## src/rtl/fetch_stage.sv

```systemverilog
// Instruction-fetch stage with IF/ID pipeline register, one-entry skid buffer
// for stalls, redirect handling, and a sticky imem timeout flag.
module fetch_stage #(
  parameter logic [31:0] RESET_PC = 32'h0000_0000,
  parameter int unsigned TIMEOUT  = 255
) (
  input  logic        clk,
  input  logic        rstn,
  output logic        imem_req,
  output logic [31:0] imem_addr,
  input  logic        imem_ack,
  input  logic [31:0] imem_rdata,
  input  logic        stall,
  input  logic        redirect,
  input  logic [31:0] redirect_pc,
  output logic        id_valid,
  output logic [31:0] id_instr,
  output logic [31:0] id_pc,
  output logic [31:0] id_pc_plus4,
  output logic [5:0]  id_opcode,
  output logic        imem_timeout
);

  typedef enum logic [1:0] {S_REQ, S_HOLD, S_DRAIN} state_e;

  localparam logic [16:0] TMO = 17'(TIMEOUT);

  state_e      state_q, state_d;
  logic [31:0] pc_q, pc_d;
  logic [31:0] tgt_q, tgt_d;
  logic        req_q, req_d;
  logic        id_valid_q, id_valid_d;
  logic [31:0] id_instr_q, id_instr_d;
  logic [31:0] id_pc_q, id_pc_d;
  logic [31:0] id_pc4_q, id_pc4_d;
  logic [31:0] skid_instr_q, skid_instr_d;
  logic [31:0] skid_pc_q, skid_pc_d;
  logic [15:0] wait_cnt_q, wait_cnt_d;
  logic        timeout_q, timeout_d;
  logic        ack_v;
  logic [16:0] wait_nxt;

  // An ack is only meaningful while a request is actually on the bus.
  assign ack_v    = imem_ack & req_q;
  assign wait_nxt = {1'b0, wait_cnt_q} + 17'd1;

  always_comb begin
    state_d      = state_q;
    pc_d         = pc_q;
    tgt_d        = tgt_q;
    id_valid_d   = id_valid_q;
    id_instr_d   = id_instr_q;
    id_pc_d      = id_pc_q;
    id_pc4_d     = id_pc4_q;
    skid_instr_d = skid_instr_q;
    skid_pc_d    = skid_pc_q;
    wait_cnt_d   = wait_cnt_q;
    timeout_d    = timeout_q;

    case (state_q)
      S_REQ: begin
        if (redirect) begin
          id_valid_d = 1'b0;
          id_instr_d = 32'h0;
          // With a request still outstanding the address must stay put until ack.
          if (ack_v || !req_q) begin
            pc_d = redirect_pc;
          end else begin
            tgt_d   = redirect_pc;
            state_d = S_DRAIN;
          end
        end else if (ack_v) begin
          pc_d = pc_q + 32'd4;
          if (stall) begin
            skid_instr_d = imem_rdata;
            skid_pc_d    = pc_q;
            state_d      = S_HOLD;
          end else begin
            id_valid_d = 1'b1;
            id_instr_d = imem_rdata;
            id_pc_d    = pc_q;
            id_pc4_d   = pc_q + 32'd4;
          end
        end else if (!stall) begin
          id_valid_d = 1'b0;
          id_instr_d = 32'h0;
        end
      end
      S_HOLD: begin
        if (redirect) begin
          skid_instr_d = 32'h0;
          skid_pc_d    = 32'h0;
          pc_d         = redirect_pc;
          id_valid_d   = 1'b0;
          id_instr_d   = 32'h0;
          state_d      = S_REQ;
        end else if (!stall) begin
          id_valid_d = 1'b1;
          id_instr_d = skid_instr_q;
          id_pc_d    = skid_pc_q;
          id_pc4_d   = skid_pc_q + 32'd4;
          state_d    = S_REQ;
        end
      end
      S_DRAIN: begin
        id_valid_d = 1'b0;
        id_instr_d = 32'h0;
        if (ack_v) begin
          pc_d    = redirect ? redirect_pc : tgt_q;
          state_d = S_REQ;
        end else if (redirect) begin
          tgt_d = redirect_pc;
        end
      end
      default: state_d = S_REQ;
    endcase

    req_d = (state_d != S_HOLD);

    if (ack_v) begin
      wait_cnt_d = 16'h0;
    end else if (req_q) begin
      if (wait_cnt_q != 16'hFFFF) wait_cnt_d = wait_cnt_q + 16'd1;
      if (wait_nxt >= TMO) timeout_d = 1'b1;
    end
  end

  always_ff @(posedge clk or negedge rstn) begin
    if (!rstn) begin
      state_q      <= S_REQ;
      pc_q         <= RESET_PC;
      tgt_q        <= 32'h0;
      req_q        <= 1'b0;
      id_valid_q   <= 1'b0;
      id_instr_q   <= 32'h0;
      id_pc_q      <= 32'h0;
      id_pc4_q     <= 32'h0;
      skid_instr_q <= 32'h0;
      skid_pc_q    <= 32'h0;
      wait_cnt_q   <= 16'h0;
      timeout_q    <= 1'b0;
    end else begin
      state_q      <= state_d;
      pc_q         <= pc_d;
      tgt_q        <= tgt_d;
      req_q        <= req_d;
      id_valid_q   <= id_valid_d;
      id_instr_q   <= id_instr_d;
      id_pc_q      <= id_pc_d;
      id_pc4_q     <= id_pc4_d;
      skid_instr_q <= skid_instr_d;
      skid_pc_q    <= skid_pc_d;
      wait_cnt_q   <= wait_cnt_d;
      timeout_q    <= timeout_d;
    end
  end

  assign imem_req     = req_q;
  assign imem_addr    = pc_q;
  assign id_valid     = id_valid_q;
  assign id_instr     = id_instr_q;
  assign id_pc        = id_pc_q;
  assign id_pc_plus4  = id_pc4_q;
  assign id_opcode    = id_instr_q[31:26];
  assign imem_timeout = timeout_q;

endmodule

```

## config.mk

```make
export PLATFORM = ihp-sg13g2
export DESIGN_NAME = fetch_stage
export DESIGN_NICKNAME = d
export VERILOG_FILES = /design/src/rtl/fetch_stage.sv
export SDC_FILE = /design/constraint.sdc
export NUM_CORES = 1
export LEC_CHECK = 0
export BUFFER_PORTS_ARGS = -buffer_cell sg13g2_buf_2
export CAP_MARGIN = 10
export CELL_PAD_IN_SITES_DETAIL_PLACEMENT = 1
export CELL_PAD_IN_SITES_GLOBAL_PLACEMENT = 2
export CORE_ASPECT_RATIO = 1.25
export CORE_MARGIN = 35
export CORE_UTILIZATION = 35
export DETAILED_ROUTE_END_ITERATION = 10
export PLACE_DENSITY_LB_ADDON = 0.1
export SETUP_SLACK_MARGIN = 0.2
export SLEW_MARGIN = 40
export SYNTH_ARGS = -nofsm -noshare
export SYNTH_HDL_FRONTEND = slang
export SYNTH_SLANG_ARGS = --single-unit
```

## constraint.sdc

```tcl
create_clock -name clk -period 1.8 [get_ports clk]
set_input_delay 0.18 -clock clk [delete_from_list [all_inputs] [get_ports clk]]
set_output_delay 0.18 -clock clk [all_outputs]
set_load 0.1 [all_outputs]
```

* Word-level counts from Yosys, hierarchy flattened *
Index checks and enable logic that the tools add are counted.

cells by class
  add/sub/neg operators = 4
  equality and inequality tests = 20
  $lt $le $gt $ge = 1
  mux-type cells = 56
  reduce and logical (&&, ||, !) cells = 16
  bitwise logic cells = 2

operator list
  operator                                                                              count
  32-bit two-way mux                                                                    32
  32-bit case mux with 2 select lines                                                   5
  32-bit case mux with 3 select lines                                                   2
  32-bit by 3-bit adder with 32-bit output, second input constant                       2
  16-bit two-way mux                                                                    3
  2-bit != test, second input constant                                                  11
  16-bit by 1-bit adder with 17-bit output, second input constant                       1
  17-bit by 8-bit greater-or-equal comparator with 1-bit output, second input constant  1
  16-bit by 1-bit adder with 16-bit output, second input constant                       1
  16-bit != test, second input constant                                                 1
  2-bit two-way mux                                                                     7
  3-bit != test, second input constant                                                  4
  5-bit AND reduction                                                                   2
  2-bit nonzero test                                                                    4
  2-bit case mux with 3 select lines                                                    1
  3-bit AND reduction                                                                   2
  6-bit AND reduction                                                                   1
  1-bit two-way mux                                                                     5
  4-bit != test, second input constant                                                  1
  2-bit AND reduction                                                                   2
  4-bit AND reduction                                                                   1
  1-bit case mux with 3 select lines                                                    1
  3-bit nonzero test                                                                    1
  2-bit by 1-bit equality test with 1-bit output, second input constant                 1
  other kinds (7)                                                                       7

storage, ports and cells
  bits in registers = 245
  logic and storage cells = 111

* Longest topological paths before layout *
Gate-level depths: netlist of the first run.

  word-level depth = 6
  mapped depth = 10

* Least setup slack after synthesis of the first run *
Ideal clock, no wire load.

  path type = register to register
  start = register pc_q[11], in the netlist imem_addr[11]
  end = register pc_q[29], in the netlist imem_addr[29]
  clock period less this slack = 1.849 ns
  cell stages (with the launch flop) = 9
  path buffers = 2
  data required time = 1.681 ns
  path slack = -0.049 ns
  arrival = 1.730 ns
  library setup time = 0.119 ns
  path through = dfrbpq_1 -> buf_4 -> and4_1 -> nand4_1 -> buf_1 -> nor4_2 -> and3_1 -> o21ai_1 -> a21o_1

between the ends
  word-level cells in the longest chain between the ends = 4

RTL lines
  item                                      line  source
  from (decl)                               29    logic [31:0] pc_q, pc_d;
  from (signal assigned)                    144   pc_q <= pc_d;
  32-bit by 3-bit adder with 32-bit output  73    pc_d = pc_q + 32'd4;
  32-bit two-way mux                        72    end else if (ack_v) begin
  32-bit two-way mux                        62    if (redirect) begin
  32-bit case mux with 3 select lines       60    case (state_q)

Every way passes these cells. The select of a mux whose other input is x is not followed.
A chain may end at the register's enable or synchronous reset.

* Final worst setup path of the first run *
  start = register state_q[1]
  end = register skid_pc_q[12]

between the ends
  word-level cells in the longest chain between the ends = 3
  elaborated cells on any way between the ends = 9

RTL lines
  item                                                                                 line  source
  from (decl)                                                                          28    state_e state_q, state_d;
  from (signal assigned)                                                               143   state_q <= state_d;
  2-bit by 1-bit equality test with 1-bit output or 2-bit logical NOT (tied branches)  60
  2-bit != test (no line) or 2-bit nonzero test (tied branches)                        -
  5-bit AND reduction (no line)                                                        -
  to (signal assigned)                                                                 152   skid_pc_q <= skid_pc_d;
  to (decl)                                                                            37    logic [31:0] skid_pc_q, skid_pc_d;

Several ways; a longest one is shown, not always the timed one.

==> impl_metrics.json, run 1 <==
{
  "rsz0062_at_grt": "true",
  "maxSlewViolCount": 0,
  "vias": 10860,
  "cellPowerDensity_mw_per_mm2": 749.7,
  "fmax_mhz": 664.0,
  "crit_top_cell": "buf_1",
  "grt_pass1_wl_mm": 94.24,
  "io_pins": 206,
  "diodes": 0,
  "post-route-period-util_pct": 83.67,
  "ys_ff_latch": 243,
  "worst-setup-path-type": "reg2reg",
  "finalCriticalPeriod_ps": 1506,
  "nets": 1725,
  "die_h_um": 352.8,
  "crit_required_ps": 1950,
  "crit_path_max_incr_delay_ps": 220,
  "io_buffer_count": 205,
  "yosys.cell_count.top_type": "dfrbpq_1",
  "tightest_slew_ps": 397.4,
  "grt_pass1_vias": 11720,
  "synth_area_leaders": "dfrbpq_1, a22oi_1, o21ai_1, a21oi_1, buf_1",
  "ys_top_cells_by_count": "dfrbpq_1, a22oi_1, buf_1",
  "hold_path.class": "in2reg",
  "yosysTopAreaCell": "dfrbpq_1",
  "drtPass1Iterations": 5,
  "grt_overflow_total": 0,
  "vias_per_cell": 6.559,
  "worstSetupEndpointType": "flop",
  "synthFlopType": "dfrbpq_1",
  "syn_area_per_cell_um2": 16.85,
  "p_leak_nw": 2300,
  "drive_above_1_share_pct": 19.63,
  "hold_viol": 0,
  "totalWireLength_mm": 64.50,
  "core_mm2": 0.06324,
  "worstPathArrival_ps": 1650,
  "syn_to_final_growth_pct": 20.00,
  "path_delay_family": "buffers and inverters",
  "globalplace.congestion": 0.5418,
  "utilization_pct": 42.50,
  "clkTransAtPathRegs_ps": 20,
  "max_cap_viol_count": 0,
  "cts_root_buf": "buf_16",
  "numCtsBuffers": 40,
  "clk_latency_ps": 270,
  "yosysUniqueCellTypes": 31,
  "finalSetupViolCount": 0,
  "start_util_pct": 35.42,
  "crit_buf_inv": 5,
  "dpl.hpwl_mm": 51.89,
  "grt_max_degree": 9,
  "syn_nets": 1398,
  "ant_nets": 0,
  "seq_area_frac_synth_pct": 53.16,
  "peakVddDrop_mv": 16.91,
  "syn_area_mm2": 0.02240,
  "floorplan.rows": 74,
  "die_w_um": 296.3,
  "drv_fanout": 0,
  "critPathSlowestCell": "dfrbpq_1",
  "clkSinkCount": 243,
  "max-slew-margin-rel_pct": 84.15,
  "final.setup.tns_ps": 0,
  "drc": 0,
  "ys.warnings.count": 1,
  "antenna_found_initial": 0,
  "status": "completed",
  "htree_levels": 3,
  "path_cells": "buf_1, nor3_1, and3_2, a21oi_1, buf_8, buf_2, buf_1, a22oi_1, inv_1",
  "clock_path_buffers": 3,
  "cts_tree": "built",
  "grtUsageTotal_pct": 7.904,
  "die_area_mm2": 0.1045,
  "startpoint_type": "flop",
  "synth_top_area_share_pct": 53.16,
  "first_iter_violations": 532,
  "fin_skew_ps": 11.47,
  "wl_per_cell_um": 38.95,
  "synth_cells": 1329,
  "crit_fanout": 8,
  "taps": 0,
  "fill_cells": 4314
}
==> report_power, final <==
part	total, W	switching, W	internal, W
clock network	0.00512	0.00172	0.00340
logic	0.00531	0.00406	0.00125
registers	0.00972	0.000693	0.00903
total	0.0201	0.00648	0.0137
==> worst reg2reg max path: stages (launching register included) <==
cell,delay [ps]
dfrbpq_1,220
buf_1,150
nor3_1,160
and3_2,210
a21oi_1,80
buf_8,120
buf_2,130
buf_1,170
a22oi_1,120
inv_1,50
==> cell type report <==
type / instances / area, µm² / area share [%]
flip-flops and latches: 243 / 11940 / 44.43
clock buffers: 42 / 1905 / 7.088
inverters: 87 / 473.6 / 1.762
repair buffers: 438 / 3738 / 13.91
multi-input cells: 846 / 8820 / 32.81
==> cell usage in the layout, fill, tap and decap left out, types with 13 or more instances in the layout <==
cell,instances
nor2_1,77
o21ai_1,112
buf_16,42
xnor2_1,30
mux2_1,45
a22oi_1,139
and2_1,44
a221oi_1,15
nand4_1,31
dfrbpq_1,222
nor3_1,13
inv_1,87
xor2_1,28
dfrbpq_2,21
buf_2,239
a21oi_1,103
a21o_1,16
nand2_1,80
and3_1,13
nand3_1,30
buf_1,188
==> repair_timing <==
item | in CTS | in global routing
hold buffers | 0 | 0
gates resized for setup | 1 | 14
setup buffers | 0 | 6
setup endpoints to repair | 3 | 78
pin swaps | 1 | 9
==> flip-flops by register name (all words and copies together) (netlist names) <==
name and cells:
imem_timeout 1, imem_addr 32, state_q 2, wait_cnt_q 16, id_instr 32, id_valid 1
skid_instr_q 32, skid_pc_q 32, tgt_q 32, id_pc_plus4 30, imem_req 1, id_pc 32
==> path summary, 6_finish.rpt <==
check | start | endpoint | slack [ps] | cells past startpoint
setup reg to reg | state_q[1]$_DFF_PN0_ | skid_pc_q[12]$_DFFE_PN0P_ | 290 | 9
hold reg to reg | id_pc[17]$_DFFE_PN0P_ | id_pc[17]$_DFFE_PN0P_ | 280 | 2
setup / recovery | state_q[1]$_DFF_PN0_ | skid_pc_q[12]$_DFFE_PN0P_ | 290 | 9
max in group asynchronous | rstn | id_pc[10]$_DFFE_PN0P_ | 900 | 4
min in group asynchronous | rstn | imem_addr[19]$_DFFE_PN0P_ | 350 | 2
hold / removal | imem_rdata[18] | skid_instr_q[18]$_DFFE_PN0P_ | 120 | 3
==> per-layer routing <==
metal   GRT usage (%)  wire [µm]  up-vias
Metal2          19.26      33880     5209
Metal1              -          -     5500
Metal5              0         36        -
Metal4        0.08766       1174        5
Metal3          12.86      29400      148
==> logic make-up (layout without fill, tap and decap cells) <==
group	Yosys count	in the layout	share of synthesized area [%]
AO/OA/AOI/OAI	385	385	17.32
AND/OR/NAND/NOR	357	357	14.42
flip-flops	243	243	53.16
buffers and inverters	240	567	7.608
XOR/XNOR	58	58	3.759
multiplexers	46	46	3.727
==> stage by stage <==
step           instance area, µm²  std cells  setup WS [ps]  hold slack (ps)  total power [W]
2_1_floorplan               22440       1329          188.3            262.5          0.01352
3_3_place_gp                24880       1608          107.7            274.5          0.01513
3_5_place_dp                24880       1608          147.9            275.1          0.01517
4_1_cts                     26790       1650          201.3            39.92          0.02032
5_1_grt                     26880       1656          191.0            52.22          0.02091
6_report                    26880       1656          293.9            116.5          0.02015
(Power assumes the default switching activity.)
==> run 2: changes to the inputs <==
--- a/config.mk
+++ b/config.mk
@@ -11,7 +11,7 @@
 export CELL_PAD_IN_SITES_GLOBAL_PLACEMENT = 2
 export CORE_ASPECT_RATIO = 1.25
 export CORE_MARGIN = 35
-export CORE_UTILIZATION = 35
+export CORE_UTILIZATION = 34
 export DETAILED_ROUTE_END_ITERATION = 10
 export PLACE_DENSITY_LB_ADDON = 0.1
 export SETUP_SLACK_MARGIN = 0.2
==> constraint.sdc (replaced) <==
create_clock -name clk -period 1.3 [get_ports clk]
set_input_delay 0.13 -clock clk [delete_from_list [all_inputs] [get_ports clk]]
set_output_delay 0.13 -clock clk [all_outputs]
set_load 0.1 [all_outputs]
==> impl_metrics.json, run 2 (synthesized netlist as in run 1, its figures left out) <==
{
  "floorplan.rows": 75,
  "drive_above_1_share_pct": 35.55,
  "core_mm2": 0.06505,
  "ant_nets": 0,
  "critPathSlowestCell": "and4_2",
  "cts_root_buf": "buf_16",
  "p_comb_share_pct": 31.4,
  "drv_fanout": 0,
  "vias": 11960,
  "final_common_cell": "buf_2",
  "fill_cells": 4193,
  "tightest_slew_ps": 273.5,
  "whs_ps": 67.59,
  "crit_required_ps": 1430,
  "grt_pass1_wl_mm": 100.8,
  "crit_fanout": 3,
  "power_switching_w": 0.009429,
  "grt_max_degree": 9,
  "wl_per_cell_um": 36.39,
  "ff2ff_path_depth": 8,
  "finalSetupViolCount": 19,
  "maxSlewViolCount": 0,
  "max-slew-margin-rel_pct": 89.09,
  "grtUsageTotal_pct": 8.304,
  "final.setup.tns_ps": -783.3,
  "clock_path_buffers": 3,
  "taps": 0,
  "cellPowerDensity_mw_per_mm2": 888.7,
  "syn_to_final_growth_pct": 49.08,
  "path_cells": "and4_2, nand4_1, buf_4, buf_8, nor4_2, xnor2_1, mux2_1, o21ai_1",
  "diodes": 0,
  "final.setup.worst_slack_ps": -77.65,
  "preCtsSetupSlack_ps": -120.3,
  "final_cell_mix": "buf_2, buf_1, dfrbpq_1, a22oi_1, buf_8",
  "drtPass1Iterations": 5,
  "worstSetupEndpointType": "flop",
  "peakVddDrop_mv": 17.57,
  "cts-hold-fix-buffers": 0,
  "die_area_mm2": 0.1069,
  "fin_cells": 1941,
  "vias_per_cell": 6.160,
  "grt_pass1_vias": 12820,
  "holdPathStages": 3,
  "fin_skew_ps": 5.634,
  "numCtsBuffers": 40,
  "htree_levels": 3,
  "first_iter_violations": 580,
  "hold_viol": 0,
  "drc": 0,
  "grt_overflow_total": 0,
  "crit_path_max_incr_delay_ps": 210,
  "swShare_pct": 31.77,
  "violations": "setup timing",
  "nets": 2010,
  "die_w_um": 299.6,
  "post-route-period-util_pct": 106.0,
  "clk_latency_ps": 260,
  "seq_power_share_pct": 44.7,
  "status": "finished, violations left",
  "utilization_pct": 51.34,
  "totalWireLength_mm": 70.63,
  "clkSinkCount": 243,
  "dpl.hpwl_mm": 54.15,
  "rsz0062_at_grt": "true",
  "dpl.cell_count": 1746,
  "max_cap_viol_count": 0,
  "startpoint_type": "flop",
  "clkPwrFrac_pct": 23.9,
  "globalplace.congestion": 0.5418,
  "cts_tree": "built",
  "start_util_pct": 34.44,
  "hold_path.class": "in2reg",
  "p_leak_nw": 2119,
  "die_h_um": 357.0,
  "finalCriticalPeriod_ps": 1378,
  "antenna_found_initial": 0,
  "fmax_mhz": 725.9,
  "internal_power_w": 0.02024,
  "io_pins": 206,
  "io_buffer_count": 205,
  "worstPathArrival_ps": 1510,
  "worst-setup-path-type": "reg2reg",
  "clkTransAtPathRegs_ps": 30
}
[run 2: cell types whose count changed in the layout (fill, tap and decap cells not counted), moves of 13 or more]
cell      before  now
a21oi_1      103   76
a21oi_2        0   27
buf_1        188  251
buf_16        42   89
buf_2        239  272
buf_4          6   40
buf_8          5  113
dfrbpq_1     222  209
dfrbpq_2      21   34
nand2_1       80   32
nand2_2        2   50
nor2_1        77   55
nor2_2         1   23
[run 2: power groups by stage]
| stage | combinational (W) | sequential, W | clock (W) |
|---|---|---|---|
| after floorplan | 0.00265 | 0.0165 | 0 |
| after global placement | 0.00812 | 0.0133 | 0 |
| after detailed placement | 0.00816 | 0.0133 | 0 |
| after CTS | 0.00898 | 0.0133 | 0.00714 |
| after global routing | 0.00988 | 0.0134 | 0.00743 |
| final | 0.00933 | 0.0133 | 0.00709 |
[run 2: final cells by class]
type / count / area (µm²) / area share, %
repair buffers: 723 / 9667 / 28.95
inverters: 87 / 486.3 / 1.456
flip-flops and latches: 243 / 11970 / 35.83
clock buffers: 42 / 1905 / 5.705
multi-input cells: 846 / 9368 / 28.05
[run 2: critical path: cells and delay by family (launching register included)]
family,cells,cell delay [ps]
AOI/OAI and AO/OA,1,80
xor gates and xnor gates,1,140
buffers and inverters,2,210
DFF,1,180
muxes,1,170
and+or+nand+nor,3,480
[run 2: per-layer routing]
metal	wire length [µm]	global-route usage, %
Metal5	0	0
Metal4	1778	0.2134
Metal3	30710	13.10
Metal2	38140	20.64
[run 2: final timing paths]
check / start / to / slack [ps]
max: imem_addr[14]$_DFFE_PN0P_ / id_pc_plus4[25]$_DFFE_PN0P_ / -80
min in group asynchronous: rstn / id_instr[6]$_DFFE_PN0P_ / 240
min: imem_rdata[27] / skid_instr_q[27]$_DFFE_PN0P_ / 70
max in group asynchronous: rstn / id_pc[18]$_DFFE_PN0P_ / 650
max reg2reg: imem_addr[14]$_DFFE_PN0P_ / id_pc_plus4[25]$_DFFE_PN0P_ / -80
min reg2reg: id_pc[20]$_DFFE_PN0P_ / id_pc[20]$_DFFE_PN0P_ / 280
[run 2: repair_timing]
item                       in CTS  in global routing
pin swaps                     125                 93
setup endpoints to repair     256                250
setup buffers                 113                 40
resized for setup             302                162
[run 2: metrics by stage]
step / instance area [µm²] / total power (W)
6_report: 33390 / 0.02968
4_1_cts: 31680 / 0.02937
3_3_place_gp: 26900 / 0.02141
2_1_floorplan: 23930 / 0.01918
3_5_place_dp: 26900 / 0.02148
5_1_grt: 33390 / 0.03071
==> run 3: changes to the inputs <==
--- a/config.mk
+++ b/config.mk
@@ -11,7 +11,7 @@
 export CELL_PAD_IN_SITES_GLOBAL_PLACEMENT = 2
 export CORE_ASPECT_RATIO = 1.25
 export CORE_MARGIN = 35
-export CORE_UTILIZATION = 34
+export CORE_UTILIZATION = 38
 export DETAILED_ROUTE_END_ITERATION = 10
 export PLACE_DENSITY_LB_ADDON = 0.1
 export SETUP_SLACK_MARGIN = 0.2
==> constraint.sdc (replaced) <==
create_clock -name clk -period 1.5 [get_ports clk]
set_input_delay 0.15 -clock clk [delete_from_list [all_inputs] [get_ports clk]]
set_output_delay 0.15 -clock clk [all_outputs]
set_load 0.1 [all_outputs]
==> impl_metrics.json, run 3 (synthesized netlist as in run 1, its figures left out) <==
{
  "dpl.hpwl_mm": 52.02,
  "diodes": 0,
  "clk_latency_ps": 300,
  "use_metal2_pct": 22.58,
  "first_iter_violations": 587,
  "grt_pass1_vias": 11830,
  "whs_ps": 53.41,
  "antenna_found_initial": 0,
  "p_leak_nw": 1911,
  "peakVddDrop_mv": 18.29,
  "grt_max_degree": 9,
  "io_buffer_count": 205,
  "cts_root_buf": "buf_8",
  "die_h_um": 341.4,
  "total_power_w": 0.02398,
  "hold_viol": 0,
  "holdPathStages": 3,
  "finalSetupViolCount": 0,
  "wl_per_cell_um": 37.04,
  "drtPass1Iterations": 5,
  "finalCriticalPeriod_ps": 1398,
  "metal4_usage_pct": 0.2627,
  "crit_top_cell": "nand4_1",
  "htree_levels": 3,
  "die_area_mm2": 0.09804,
  "clkTransAtPathRegs_ps": 30,
  "grt_busiest_layer": "Metal2",
  "io_pins": 206,
  "final_common_cell": "buf_2",
  "totalWireLength_mm": 65.34,
  "cellPowerDensity_mw_per_mm2": 848.4,
  "drv_fanout": 0,
  "final.setup.worst_slack_ps": 101.8,
  "fmax_mhz": 715.2,
  "preCtsSetupSlack_ps": 57.13,
  "worstSetupEndpointType": "flop",
  "core_mm2": 0.05823,
  "grt_pass1_wl_mm": 93.80,
  "drive_above_1_share_pct": 25.91,
  "max-slew-margin-rel_pct": 87.85,
  "swShare_pct": 32.50,
  "final_cell_mix": "buf_2, buf_1, dfrbpq_1, a22oi_1, o21ai_1",
  "grtUsageTotal_pct": 8.477,
  "grt_overflow_total": 0,
  "clock_path_buffers": 3,
  "die_w_um": 287.2,
  "ff2ff_path_depth": 8,
  "crit_fanout": 6,
  "use_metal3_pct": 12.08,
  "status": "completed",
  "ant_nets": 0,
  "rsz0062_at_grt": "true",
  "globalplace.congestion": 0.5198,
  "p_comb_share_pct": 28.5,
  "vias_per_cell": 6.444,
  "fin_skew_ps": 10.69,
  "worst-setup-path-type": "reg2reg",
  "crit_path_max_incr_delay_ps": 200,
  "maxSlewViolCount": 0,
  "clkSinkCount": 243,
  "taps": 0,
  "syn_to_final_growth_pct": 26.21,
  "crit_required_ps": 1660,
  "worstPathArrival_ps": 1560,
  "hold_path.class": "in2reg",
  "max_cap_viol_count": 0,
  "seq_power_share_pct": 48.0,
  "start_util_pct": 38.47,
  "internal_power_w": 0.01619,
  "cts_tree": "built",
  "vias": 11370,
  "critPathSlowestCell": "dfrbpq_2",
  "startpoint_type": "flop",
  "drc": 0,
  "power_switching_w": 0.007795,
  "tightest_slew_ps": 304.5,
  "nets": 1833,
  "post-route-period-util_pct": 93.22,
  "clkPwrFrac_pct": 23.5,
  "path_cells": "nand4_1, buf_1, nor3_2, buf_8, nand4_1, xor2_1, mux2_1, o21ai_1",
  "numCtsBuffers": 40,
  "floorplan.rows": 71
}
==> run 3: final cells by class <==
cell class                 instances  area, µm²
fill                            3898      29960
sequential                       243      11980
multi-input combinational        846       8989
timing repair buffer             546       5118
clock buffer                      42       1709
inverter                          87      477.2
==> run 3: power groups by stage <==
stage | Combinational (W) | Sequential [W] | Clock [W]
after floorplan | 0.00209 | 0.0143 | 0
final | 0.00684 | 0.0115 | 0.00563
after global placement | 0.00667 | 0.0115 | 0
after global routing | 0.00728 | 0.0116 | 0.00594
after CTS | 0.00675 | 0.0115 | 0.00569
after detailed placement | 0.00673 | 0.0116 | 0
==> run 3: layer usage <==
layer   wire (µm)  up-vias  share of wire [%]
Metal1          -     5706                  -
Metal3      25960      197                 40
Metal5          0        -                  0
Metal4       1681        0                2.6
Metal2      37690     5464                 58
==> run 3: worst paths after layout <==
check | start | endpoint | slack (ps)
hold reg to reg | id_pc[3]$_DFFE_PN0P_ | id_pc[3]$_DFFE_PN0P_ | 280
setup / recovery | skid_pc_q[8]$_DFFE_PN0P_ | id_pc_plus4[25]$_DFFE_PN0P_ | 100
setup reg to reg | skid_pc_q[8]$_DFFE_PN0P_ | id_pc_plus4[25]$_DFFE_PN0P_ | 100
hold / removal | imem_rdata[4] | skid_instr_q[4]$_DFFE_PN0P_ | 50
min in group asynchronous | rstn | id_instr[16]$_DFFE_PN0P_ | 310
max in group asynchronous | rstn | imem_addr[13]$_DFFE_PN0P_ | 700
==> run 3: repair_timing <==
action                                  4_1_cts  5_1_grt
setup buffers                                26       43
hold buffers                                  0        0
gates cloned                                  0        0
pin swaps                                    23       48
endpoints found under the setup margin      162      179
resized for setup                            41       96
==> run 3: per-stage QoR <==
step	setup TNS (ps)	utilization [%]	cell area, µm²	std cells
after floorplan	-496.7	-	22980	1329
after global placement	0	43.71	25450	1652
after detailed placement	0	43.73	25460	1653
after CTS	0	47.21	27490	1721
after global routing	-43.39	48.55	28270	1764
final	0	48.55	28270	1764
==> run 3: critical path: cells and delay by family, from the launching register on <==
family	cells	cell delay [ps]
flops	1	200
compound gates	1	90
mux	1	130
buf+inv	2	240
simple gates	3	460
xor+xnor	1	140
